## config.mk

```make
export PLATFORM = ihp-sg13g2
export DESIGN_NAME = ps2_host_transmitter
export DESIGN_NICKNAME = d
export VERILOG_FILES = /design/src/rtl/ps2_host_transmitter.sv
export SDC_FILE = /design/constraint.sdc
export NUM_CORES = 1
export LEC_CHECK = 0
export ABC_AREA = 1
export BUFFER_PORTS_ARGS = -buffer_cell sg13g2_buf_2
export CORE_ASPECT_RATIO = 1.2
export CORE_MARGIN = 17
export CORE_UTILIZATION = 45
export DETAILED_ROUTE_END_ITERATION = 10
export SETUP_SLACK_MARGIN = 0.05
export SYNTH_ARGS = -nofsm -noshare
export SYNTH_HDL_FRONTEND = slang
export SYNTH_SLANG_ARGS = --single-unit
```

## constraint.sdc

```tcl
create_clock -name clk -period 1.72 [get_ports clk]
set_input_delay 0.172 -clock clk [delete_from_list [all_inputs] [get_ports clk]]
set_output_delay 0.172 -clock clk [all_outputs]
set_load 0.02 [all_outputs]
```

## src/rtl/ps2_host_transmitter.sv

```systemverilog
// Host-to-device PS/2 command transmitter: inhibit, request-to-send, 8 data bits,
// odd parity and stop, then the device ack, with a watchdog over the device-clocked part.
module ps2_host_transmitter #(
    parameter int ClkFrequency = 100_000_000,
    parameter int InhibitUs    = 100,
    parameter int RequestUs    = 2,
    parameter int TimeoutUs    = 15000,
    parameter int FilterLen    = 8
) (
    input  logic       clk,
    input  logic       rst,
    input  logic       txStart,
    input  logic [7:0] txData,
    input  logic       ps2ClkIn,
    input  logic       ps2DataIn,
    output logic       ps2ClkOe,
    output logic       ps2DataOe,
    output logic       txBusy,
    output logic       txDone,
    output logic       txError,
    output logic       rxInhibit
);
    localparam int CyclesPerUs   = ClkFrequency / 1_000_000;
    localparam int InhibitCycles = CyclesPerUs * InhibitUs;
    localparam int RequestCycles = CyclesPerUs * RequestUs;
    localparam int TimeoutCycles = CyclesPerUs * TimeoutUs;
    localparam int TmrMax        = (InhibitCycles > RequestCycles) ? InhibitCycles : RequestCycles;
    localparam int TmrW          = $clog2(TmrMax) + 1;
    localparam int WdgW          = $clog2(TimeoutCycles) + 1;
    localparam int FltW          = $clog2(FilterLen) + 1;
    localparam logic [TmrW-1:0] InhibitLast = TmrW'(InhibitCycles - 1);
    localparam logic [TmrW-1:0] RequestLast = TmrW'(RequestCycles - 1);
    localparam logic [WdgW-1:0] TimeoutLast = WdgW'(TimeoutCycles - 1);
    localparam logic [FltW-1:0] FilterLast  = FltW'(FilterLen - 1);

    typedef enum logic [2:0] {
        S_IDLE, S_INHIBIT, S_REQUEST, S_SHIFT, S_ACK, S_WAIT_IDLE, S_DONE
    } state_t;

    logic [1:0]      clk_sync_q, data_sync_q;
    logic            clk_filt_q, clk_filt_prev_q;
    logic [FltW-1:0] flt_cnt_q;
    logic            fall;

    // The filtered clock flips only after FilterLen consecutive disagreeing samples.
    always_ff @(posedge clk) begin
        if (rst) begin
            clk_sync_q      <= '1;
            data_sync_q     <= '1;
            clk_filt_q      <= 1'b1;
            clk_filt_prev_q <= 1'b1;
            flt_cnt_q       <= '0;
        end else begin
            clk_sync_q      <= {clk_sync_q[0], ps2ClkIn};
            data_sync_q     <= {data_sync_q[0], ps2DataIn};
            clk_filt_prev_q <= clk_filt_q;
            if (clk_sync_q[1] == clk_filt_q) begin
                flt_cnt_q <= '0;
            end else if (flt_cnt_q == FilterLast) begin
                clk_filt_q <= clk_sync_q[1];
                flt_cnt_q  <= '0;
            end else begin
                flt_cnt_q <= flt_cnt_q + 1'b1;
            end
        end
    end

    assign fall = clk_filt_prev_q & ~clk_filt_q;

    state_t          state_q, state_d;
    logic [7:0]      byte_q, byte_d;
    logic            parity_q, parity_d;
    logic [3:0]      bit_cnt_q, bit_cnt_d;
    logic [TmrW-1:0] tmr_q, tmr_d;
    logic [WdgW-1:0] wdg_q, wdg_d;
    logic            err_q, err_d;
    logic            clk_oe_q, clk_oe_d;
    logic            data_oe_q, data_oe_d;
    logic            wdg_expired;

    assign wdg_expired = (wdg_q == TimeoutLast);

    always_ff @(posedge clk) begin
        if (rst) begin
            state_q   <= S_IDLE;
            byte_q    <= '0;
            parity_q  <= 1'b0;
            bit_cnt_q <= '0;
            tmr_q     <= '0;
            wdg_q     <= '0;
            err_q     <= 1'b0;
            clk_oe_q  <= 1'b0;
            data_oe_q <= 1'b0;
        end else begin
            state_q   <= state_d;
            byte_q    <= byte_d;
            parity_q  <= parity_d;
            bit_cnt_q <= bit_cnt_d;
            tmr_q     <= tmr_d;
            wdg_q     <= wdg_d;
            err_q     <= err_d;
            clk_oe_q  <= clk_oe_d;
            data_oe_q <= data_oe_d;
        end
    end

    always_comb begin
        state_d   = state_q;
        byte_d    = byte_q;
        parity_d  = parity_q;
        bit_cnt_d = bit_cnt_q;
        tmr_d     = tmr_q;
        wdg_d     = wdg_q;
        err_d     = err_q;
        clk_oe_d  = clk_oe_q;
        data_oe_d = data_oe_q;
        case (state_q)
            S_IDLE: begin
                if (txStart) begin
                    byte_d    = txData;
                    parity_d  = ~^txData;
                    err_d     = 1'b0;
                    tmr_d     = '0;
                    clk_oe_d  = 1'b1;
                    data_oe_d = 1'b0;
                    state_d   = S_INHIBIT;
                end
            end
            S_INHIBIT: begin
                tmr_d = tmr_q + 1'b1;
                if (tmr_q == InhibitLast) begin
                    tmr_d     = '0;
                    data_oe_d = 1'b1;
                    state_d   = S_REQUEST;
                end
            end
            S_REQUEST: begin
                tmr_d = tmr_q + 1'b1;
                if (tmr_q == RequestLast) begin
                    clk_oe_d  = 1'b0;
                    bit_cnt_d = '0;
                    wdg_d     = '0;
                    state_d   = S_SHIFT;
                end
            end
            S_SHIFT: begin
                wdg_d = wdg_q + 1'b1;
                if (wdg_expired) begin
                    clk_oe_d  = 1'b0;
                    data_oe_d = 1'b0;
                    err_d     = 1'b1;
                    state_d   = S_DONE;
                end else if (fall) begin
                    bit_cnt_d = bit_cnt_q + 1'b1;
                    if (bit_cnt_q < 4'd8) begin
                        data_oe_d = ~byte_q[bit_cnt_q[2:0]];
                    end else if (bit_cnt_q == 4'd8) begin
                        data_oe_d = ~parity_q;
                    end else begin
                        data_oe_d = 1'b0;
                        state_d   = S_ACK;
                    end
                end
            end
            S_ACK: begin
                wdg_d = wdg_q + 1'b1;
                // An ack edge landing on the expiry cycle still counts as the answer.
                if (fall) begin
                    err_d   = data_sync_q[1];
                    state_d = S_WAIT_IDLE;
                end else if (wdg_expired) begin
                    clk_oe_d  = 1'b0;
                    data_oe_d = 1'b0;
                    err_d     = 1'b1;
                    state_d   = S_DONE;
                end
            end
            S_WAIT_IDLE: begin
                wdg_d = wdg_q + 1'b1;
                if (clk_filt_q && data_sync_q[1]) begin
                    state_d = S_DONE;
                end else if (wdg_expired) begin
                    clk_oe_d  = 1'b0;
                    data_oe_d = 1'b0;
                    err_d     = 1'b1;
                    state_d   = S_DONE;
                end
            end
            S_DONE: begin
                state_d = S_IDLE;
            end
            default: begin
                state_d   = S_IDLE;
                clk_oe_d  = 1'b0;
                data_oe_d = 1'b0;
            end
        endcase
    end

    assign ps2ClkOe  = clk_oe_q;
    assign ps2DataOe = data_oe_q;
    assign txBusy    = (state_q != S_IDLE);
    assign rxInhibit = (state_q != S_IDLE);
    assign txDone    = (state_q == S_DONE);
    assign txError   = (state_q == S_DONE) & err_q;
endmodule

```

==> impl_metrics.csv, run 1 <==
group,metric,value,unit
die,die_w,144,um
final_layout,area_growth,17.7,%
die,tapCellCount,0,
die,coreArea,14000,um^2
final_layout,fillers,830,
clocking,cts_setup_buffers,0,
timing,drv_slew,0,
pwr,p_sw,0.000972,W
timing,min_period_over_period,84.7,%
timing,fin_hold_ws,40.1,ps
worst_setup_path,worstPathMaxFanout,8,
clocking,clock_latency,330,ps
timing,setup_viol_count_final,0,
grt,grt_use_total,6.68,%
routing,dr_total_vias,3120,
die,pin_count,19,
pwr,share_comb_of_total_power,16.2,%
worst_setup_path,reg2reg_depth,9,
placed_design,place_congestion,0.436,
worst_setup_path,critPathCaptureType,"register",
yosys,yosys_register_bits,66,
worst_setup_path,critPathArrivalTime,1640,ps
pwr,cellPowerDensity,546,nW/um^2
final_layout,drive_gt1_share,8.28,%
routing,via_per_inst,5.38,
flow_run,cap_viol_max_count,0,
pwr,peakVddDrop,6570,uV
pwr,leakage,420,nW
yosys,synth_top_flop_cell,"dfrbpq_1",
yosys,synthTopCellsByCount,"inv_1 (74), dfrbpq_1 (66), nand2_1 (63)",
yosys,syn_inst,461,
routing,wire_per_inst,18.4,um
clocking,cts_tree,"built",
clocking,cts_buffers,17,
grt,grt.overflow.total,0,
timing,fanout_violations,1,
clocking,clockBufferDepth,2,
yosys,ys_seq_area_share,49.8,%
routing,antenna_left,0,
timing,max_slew.worst_pin.slew,259,ps
grt,grt_max_degree,17,
outcome,outcome,"finished with violations",
pwr,p_int,0.00320,W
grt,grt_pass1_vias,3198,
yosys,synth_most_common_cell,"inv_1",
final_layout,antenna_cells,0,
yosys,syn_area,6490,um^2
timing,final_hold_viol_count,0,
timing,fin_crit,1460,ps
pwr,p_total,0.00417,W
worst_setup_path,cp.required,1900,ps
timing,setup_tns,0,ps
clocking,root_buffer,"buf_4",
yosys,ys_warn_count,1,
timing,slew_headroom,89.7,%
clocking,h-tree-depth,4,
final_layout,fin_nets,581,
final_layout,seq_area,3230,um^2
routing,drt_pre_antenna_iters,4,
routing,drtIter0Drc,246,
worst_setup_path,start_kind,"register",
pwr,seqPwrFrac,55.4,%
routing,drc_errors,0,
die,rows,34,
yosys,syn_area_per_cell,14.1,um^2
die,start_util,46.4,%
min_path,hold_class,"primary input to register",
timing,max_freq,0.686,GHz
worst_setup_path,crit_type,"register to register",
pwr,switching_share,23.3,%
yosys,yosysTopAreaCellShare,49.8,%
placed_design,dp_hpwl,8390,um
yosys,post_synth_num_cell_types,27,
yosys,synth_area_leaders,"dfrbpq_1 (50%), nand2_1 (7.0%), nor2_1 (6.6%)",
grt,antenna_found_initial,0,
grt,grt_pass1_wl,18200,um
timing,rsz0062_at_grt,"no",
clocking,clkTransAtPathRegs,30,ps
die,die_height,166,um
min_path,whs_path_depth,2,
clocking,cts.sinks,66,
outcome,violations,"fanout limit",
timing,skew,4.24,ps
final_layout,multiInputGateArea,2780,um^2
placed_design,io_buffers,18,
yosys,yosysTopAreaCell,"dfrbpq_1",
pwr,clkPwrFrac,28.3,%
die,die_area,23800,um^2
routing,drt-total-wl,10700,um
-- per-stage QoR --
stage | cell area, um^2 | std cells | worst slack, ps | utilization, %
after floorplan | 6970 | 526 | 466 | -
after global placement | 7130 | 547 | 234 | 50.9
after detailed placement | 7130 | 547 | 239 | 50.9
after CTS | 7640 | 580 | 224 | 54.5
after global routing | 7640 | 580 | 60.4 | 54.6
final | 7640 | 580 | 263 | 54.6
-- routing by layer --
layer,global-route usage (%),wire (um),vias up
Metal4,0,223,0
Metal1,-,-,1716
Metal5,0,0,-
Metal3,9.95,4310,54
Metal2,17.6,6130,1350
-- power groups by stage --
stage / clock network (W) / registers [W] / logic, W
floorplan: 0 / 0.00232 / 0.000485
global placement: 0 / 0.00233 / 0.000666
detailed placement: 0 / 0.00233 / 0.000665
CTS: 0.00120 / 0.00231 / 0.000670
global route: 0.00127 / 0.00232 / 0.000776
finish: 0.00118 / 0.00231 / 0.000677
-- path summary, 6_finish.rpt --
path,startpoint,slack (ps),endpoint
max,tmr_q[0],260,wdg_q[4]
min,rst,40,err_q
max reg2reg,tmr_q[0],260,wdg_q[4]
min reg2reg,flt_cnt_q[0],270,flt_cnt_q[0]
-- cell type report --
| class | count | area share (%) |
|---|---|---|
| Sequential cell | 66 | 42.3 |
| Multi-Input combinational cell | 312 | 36.4 |
| Tie cell | 66 | 6.27 |
| Inverter | 74 | 5.27 |
| Clock buffer | 17 | 5.13 |
| Timing Repair Buffer | 31 | 3.61 |
| Clock inverter | 14 | 0.997 |
-- logic make-up after synthesis --
family                    Yosys count  synth area share [%]
AOI/OAI and AO/OA                  81                  11.9
other                               1                 0.112
DFF                                66                  49.8
and+or+nand+nor                   223                  29.1
xor gates and xnor gates            8                  1.79
buffers and inverters              82                  7.35
-- placed cells by master, fill, tap and decap left out, drive strengths merged --
cell         Yosys  routed
nand3b           1       1
xnor2            7       7
a221oi           5       5
dlygate4sd3      0       2
nand4            6       6
and3             2       2
a21oi           43      43
nor3            41      41
or2              1       1
xor2             1       1
nand2           66      66
nor2b            9       9
a21o             2       2
nand2b          10      10
nor4             3       3
dfrbpq          66      66
nand3           22      22
a22oi            2       2
buf              8      46
nor2            62      62
tiehi            1      66
inv             74      88
o21ai           29      29
-- critical path, cell delays in order (launching register included) --
cell,delay [ps]
dfrbpq_1,210
nand3_1,170
nor3_2,120
nand3_1,190
nand2_2,130
buf_1,150
nand2_1,90
nor2b_1,90
nor2_1,60
nor3_1,100
-- timing repair --
item                                   4_1_cts  5_1_grt
hold buffers                                 2        0
gates resized for setup                      0        1
setup endpoints to repair                    0        3
endpoints found under the hold margin        2        0
-- flip-flops by register name, indices dropped and copies added, names as in the netlist --
| signal | cells |
|---|---|
| bit_cnt_q | 4 |
| byte_q | 8 |
| clk_filt_prev_q | 1 |
| clk_filt_q | 1 |
| clk_sync_q | 2 |
| data_sync_q | 2 |
| err_q | 1 |
| flt_cnt_q | 4 |
| parity_q | 1 |
| ps2ClkOe | 1 |
| ps2DataOe | 1 |
| state_q | 3 |
| tmr_q | 15 |
| wdg_q | 22 |
(Power assumes the default switching activity.)
==> inputs of run 2 (changes only) <==
==> constraint.sdc (replaced) <==
create_clock -name clk -period 1.5 [get_ports clk]
set_input_delay 0.15 -clock clk [delete_from_list [all_inputs] [get_ports clk]]
set_output_delay 0.15 -clock clk [all_outputs]
set_load 0.02 [all_outputs]
==> run 2 against run 1 <==
  * Worst hold slack worse by 2.8 ps
  * Clock power up 15%
  * The run still ends with fanout limit unresolved
  * Total power up 16%
  * Worst setup slack worse by 90 ps
  * Core utilization is 2.0 points higher
  * Clock-buffer cell count stayed put
  * Fmax is 9.8% higher
  * Critical path type unchanged
  * Die area unchanged
  * Final cell count is 4.1% higher
==> impl_metrics.csv, run 2 (synthesis gave the netlist of run 1 again) <==
group,metric,value,unit
min_path,hold_class,"primary input to register",
timing,min_period_over_period,88.4,%
die,pin_count,19,
routing,dr_total_vias,3208,
final_layout,drive_gt1_share,12.6,%
timing,skew,5.55,ps
die,coreArea,14000,um^2
die,die_height,166,um
timing,slew_headroom,91.1,%
timing,drv_slew,0,
timing,rsz0062_at_grt,"yes",
timing,fin_crit,1330,ps
pwr,p_int,0.00369,W
final_layout,layout_commonest_cell,"inv_1",
routing,antenna_left,0,
final_layout,fin_nets,605,
die,rows,34,
clocking,clock_latency,340,ps
worst_setup_path,worstPathMaxFanout,5,
timing,final_hold_viol_count,0,
final_layout,top_regs,"wdg_q x22, tmr_q x15, byte_q x8",
routing,route.metal4.wl,501,um
worst_setup_path,crit_type,"register to register",
grt,antenna_found_initial,0,
clocking,h-tree-depth,4,
grt,grt_use_total,6.98,%
routing,route.metal3.wl,4170,um
placed_design,place_congestion,0.446,
pwr,peakVddDrop,6580,uV
placed_design,dp.cells,556,
die,tapCellCount,0,
die,die_area,23800,um^2
final_layout,area_growth,22.0,%
pwr,share_comb_of_total_power,16.7,%
timing,fanout_violations,1,
routing,drc_errors,0,
pwr,p_sw,0.00112,W
clocking,cts.sinks,66,
worst_setup_path,critPathArrivalTime,1540,ps
routing,wire_per_inst,18.4,um
routing,drt_pre_antenna_iters,4,
pwr,cellPowerDensity,608,nW/um^2
worst_setup_path,critPathCaptureType,"register",
routing,drtIter0Drc,158,
placed_design,dp_hpwl,8650,um
placed_design,dp_slack,33.4,ps
timing,max_freq,0.754,GHz
flow_run,cap_viol_max_count,0,
final_layout,final_util,56.6,%
pwr,clkPwrFrac,28.2,%
final_layout,top_register,"wdg_q",
pwr,leakage,403,nW
pwr,seqPwrFrac,55.2,%
routing,drt-total-wl,11100,um
clocking,cts_tree,"built",
clocking,root_buffer,"buf_4",
placed_design,io_buffers,18,
grt,grt.overflow.total,0,
die,start_util,46.4,%
outcome,violations,"fanout limit",
grt,grt_pass1_vias,3212,
outcome,outcome,"finished with violations",
timing,max_slew.worst_pin.slew,222,ps
worst_setup_path,cp.required,1720,ps
final_layout,final_cells,604,
clocking,cts_buffers,17,
final_layout,final_cell_mix,"inv_1 (88), tiehi (66), dfrbpq_1 (59)",
timing,setup_ws,173,ps
routing,via_per_inst,5.31,
grt,grt_max_degree,17,
worst_setup_path,start_kind,"register",
routing,metal2_length,6450,um
grt,grt_pass1_wl,18800,um
final_layout,antenna_cells,0,
clocking,clkTransAtPathRegs,30,ps
die,die_w,144,um
pwr,switching_share,23.3,%
clocking,clockBufferDepth,2,
timing,fin_hold_ws,37.4,ps
timing,setup_viol_count_final,0,
final_layout,largest_reg_flops,22,
[run 2: cell count changes in the layout (fill, tap and decap cells not counted), moves of 4 or more]
cell	delta
nand2_1	-5
dfrbpq_1	-7
nor2_1	-5
buf_2	+4
nor2_2	+5
dfrbpq_2	+7
nand2_2	+5
buf_1	+19
[run 2: final cells by class]
cell class                 instances  area (um^2)
tie                               66          479
multi-input combinational        312         2860
clock inverter                    14         76.2
inverter                          74          403
sequential                        66         3250
clock buffer                      17          392
timing repair buffer              55          464
fill                             817         6080
[run 2: path summary, 6_finish.rpt]
path	start	endpoint	slack (ps)	depth (start not counted)
hold reg to reg	clk_sync_q[0]	clk_sync_q[1]	270	1
setup / recovery	tmr_q[0]	tmr_q[14]	170	9
hold / removal	txData[2]	byte_q[2]	40	3
setup reg to reg	tmr_q[0]	tmr_q[14]	170	9
[run 2: power by group through the flow]
stage                     Clock, W  Sequential (W)  Combinational, W
after floorplan                  0         0.00266          0.000556
after global placement           0         0.00267          0.000775
after detailed placement         0         0.00268          0.000778
after CTS                  0.00139         0.00265          0.000788
after global routing       0.00147         0.00267          0.000921
final                      0.00136         0.00266          0.000802
[run 2: per-layer routing]
metal	global-route usage, %	up-vias	part of all wire [%]
Metal5	0	-	0
Metal2	19.8	1376	58
Metal4	0	0	4.5
Metal3	9.32	69	38
Metal1	-	1763	-
[run 2: worst max-delay path, cell delays in order, from the launching register on]
cell	delay, ps
dfrbpq_2	210
nand3_1	90
buf_4	100
nor2_1	130
nor2b_1	160
nand2_1	130
nor2_2	100
nand3_1	140
o21ai_1	120
a21oi_1	50
[run 2: what timing repair did]
action | 4_1_cts | 5_1_grt
setup endpoints to repair | 4 | 31
setup buffers | 2 | 13
pin swaps | 1 | 10
resized for setup | 1 | 26
endpoints found under the hold margin | 2 | 0
hold buffers | 2 | 0
[run 2: through the flow]
stage	total power, W	setup TNS [ps]	area (um^2)
after floorplan	0.00322	0	6970
after global placement	0.00345	0	7200
after detailed placement	0.00345	0	7200
after CTS	0.00483	0	7720
after global routing	0.00506	-3.83	7920
final	0.00482	0	7920
==> inputs of run 3 (changes only) <==
--- a/config.mk
+++ b/config.mk
@@ -7,10 +7,13 @@
 export LEC_CHECK = 0
 export ABC_AREA = 1
 export BUFFER_PORTS_ARGS = -buffer_cell sg13g2_buf_2
+export CELL_PAD_IN_SITES_DETAIL_PLACEMENT = 0
+export CELL_PAD_IN_SITES_GLOBAL_PLACEMENT = 2
 export CORE_ASPECT_RATIO = 1.2
 export CORE_MARGIN = 17
-export CORE_UTILIZATION = 45
+export CORE_UTILIZATION = 39
 export DETAILED_ROUTE_END_ITERATION = 10
+export PLACE_DENSITY_LB_ADDON = 0.1
 export SETUP_SLACK_MARGIN = 0.05
 export SYNTH_ARGS = -nofsm -noshare
 export SYNTH_HDL_FRONTEND = slang
==> run 3 against run 2 <==
  * Sequential cell count did not move
  * Via count rose by 0.62%
  * Wire length rose by 4.1%
  * The flow still finishes with violations (fanout limit)
  * Non-clock buffer count rose by 13
  * Critical path type unchanged
  * Clock skew barely moved
  * Global-route usage fell by 1.0 points
==> impl_metrics.csv, run 3 (synthesis gave the netlist of run 1 again) <==
group,metric,value,unit
outcome,outcome,"finished with violations",
outcome,violations,"fanout limit",
grt,grt_pass1_wl,18600,um
timing,drv_slew,0,
timing,max_freq,0.691,GHz
timing,setup_ws,53.0,ps
final_layout,largest_reg_flops,22,
final_layout,top_regs,"wdg_q x22, tmr_q x15, byte_q x8",
timing,max_slew.worst_pin.slew,206,ps
routing,via_per_inst,5.23,
final_layout,top_register,"wdg_q",
routing,wire_per_inst,18.8,um
worst_setup_path,start_kind,"register",
routing,drc_errors,0,
worst_setup_path,worst-r2r-setup-slack,50,ps
die,die_w,152,um
die,rows,36,
routing,drtIter0Drc,123,
min_path,hold_class,"primary input to register",
clocking,cts.sinks,66,
final_layout,final_cells,617,
pwr,cellPowerDensity,604,nW/um^2
routing,antenna_left,0,
grt,antenna_found_initial,0,
worst_setup_path,crit_type,"register to register",
worst_setup_path,critPathCaptureType,"register",
clocking,h-tree-depth,4,
routing,drt-total-wl,11600,um
clocking,clock_latency,330,ps
pwr,peakVddDrop,29700,uV
routing,drt_pre_antenna_iters,4,
placed_design,place_congestion,0.458,
timing,min_period_over_period,96.5,%
worst_setup_path,worstPathMaxFanout,4,
worst_setup_path,critPathArrivalTime,1660,ps
placed_design,dpl_cell_area,7230,um^2
flow_run,cap_viol_max_count,0,
grt,grt_use_total,5.96,%
final_layout,final_util,50.4,%
clocking,clkTransAtPathRegs,30,ps
die,tapCellCount,0,
final_layout,layout_commonest_cell,"inv_1",
final_layout,finalInstanceArea,8030,um^2
final_layout,antenna_cells,0,
timing,skew,5.25,ps
placed_design,dp.cells,560,
placed_design,dp_slack,23.5,ps
placed_design,dp_hpwl,8920,um
worst_setup_path,cp.required,1710,ps
clocking,cts_buffers,17,
final_layout,multiInputGateArea,2880,um^2
timing,slew_headroom,91.8,%
timing,setup_tns,0,ps
pwr,leakage,517,nW
grt,grt_max_degree,17,
die,pin_count,19,
clocking,cts_tree,"built",
die,die_height,175,um
routing,dr_total_vias,3228,
timing,rsz0062_at_grt,"yes",
timing,fanout_violations,1,
grt,grt_pass1_vias,3210,
final_layout,fin_nets,618,
die,die_area,26600,um^2
final_layout,seq_area,3240,um^2
timing,final_hold_viol_count,0,
die,start_util,40.7,%
final_layout,fillers,987,
timing,fin_crit,1450,ps
clocking,clockBufferDepth,2,
timing,setup_viol_count_final,0,
final_layout,drive_gt1_share,11.8,%
final_layout,final_cell_mix,"inv_1 (87), tiehi (66), dfrbpq_1 (65)",
placed_design,io_buffers,18,
grt,grt.overflow.total,0,
die,coreArea,15900,um^2
clocking,root_buffer,"buf_4",
final_layout,area_growth,23.7,%
==> run 3: changes by cell type in the layout (fill, tap and decap cells not counted), moves of 3 or more <==
cell,previous run,this run
buf_1,30,44
dfrbpq_1,59,65
dfrbpq_2,7,1
nor2_1,54,51
nor2_2,8,11
==> run 3: worst max-delay path, stage by stage (launching register included) <==
cell	delay, ps
dfrbpq_1	210
nand2_1	100
nor2_2	90
nand4_1	170
buf_1	110
buf_1	70
buf_1	60
buf_1	70
buf_1	80
buf_1	70
buf_1	70
buf_1	70
buf_1	70
nor2_1	60
nor3_1	40
==> run 3: worst paths after layout <==
path | start | end | depth (start not counted)
setup / recovery | tmr_q[7] | tmr_q[10] | 14
hold / removal | txData[0] | byte_q[0] | 3
setup reg to reg | tmr_q[7] | tmr_q[10] | 14
hold reg to reg | data_sync_q[0] | data_sync_q[1] | 1
==> run 3: metrics by stage <==
stage                     power [W]  hold WS, ps
after floorplan             0.00322          245
after global placement      0.00348          255
after detailed placement    0.00349          259
after CTS                   0.00486         34.7
after global routing        0.00509         27.6
final                       0.00485         44.7
==> run 3: layout make-up <==
type | count | area share (%)
Sequential cell | 66 | 40.3
Clock buffer | 17 | 4.88
Timing Repair Buffer | 68 | 7.05
Inverter | 74 | 5.04
Tie cell | 66 | 5.96
Clock inverter | 14 | 0.949
Multi-Input combinational cell | 312 | 35.8
==> run 3: repair_timing <==
item | in CTS | in global routing
resized for setup | 0 | 24
pin swaps | 1 | 11
setup buffers | 1 | 23
setup endpoints to repair | 3 | 34
hold buffers | 2 | 0
endpoints found under the hold margin | 2 | 0
==> run 3: layer usage <==
| layer | GRT usage, % | vias up | routed length (um) |
|---|---|---|---|
| Metal5 | 0 | - | 0 |
| Metal4 | 0 | 0 | 148 |
| Metal1 | - | 1795 | - |
| Metal2 | 15.6 | 1392 | 6850 |
| Metal3 | 9.05 | 41 | 4570 |
==> run 3: power breakdown <==
| group | internal [W] | switching [W] | total [W] |
|---|---|---|---|
| logic | 0.000295 | 0.000558 | 0.000853 |
| clock network | 0.000830 | 0.000517 | 0.00135 |
| registers | 0.00258 | 0.0000677 | 0.00265 |
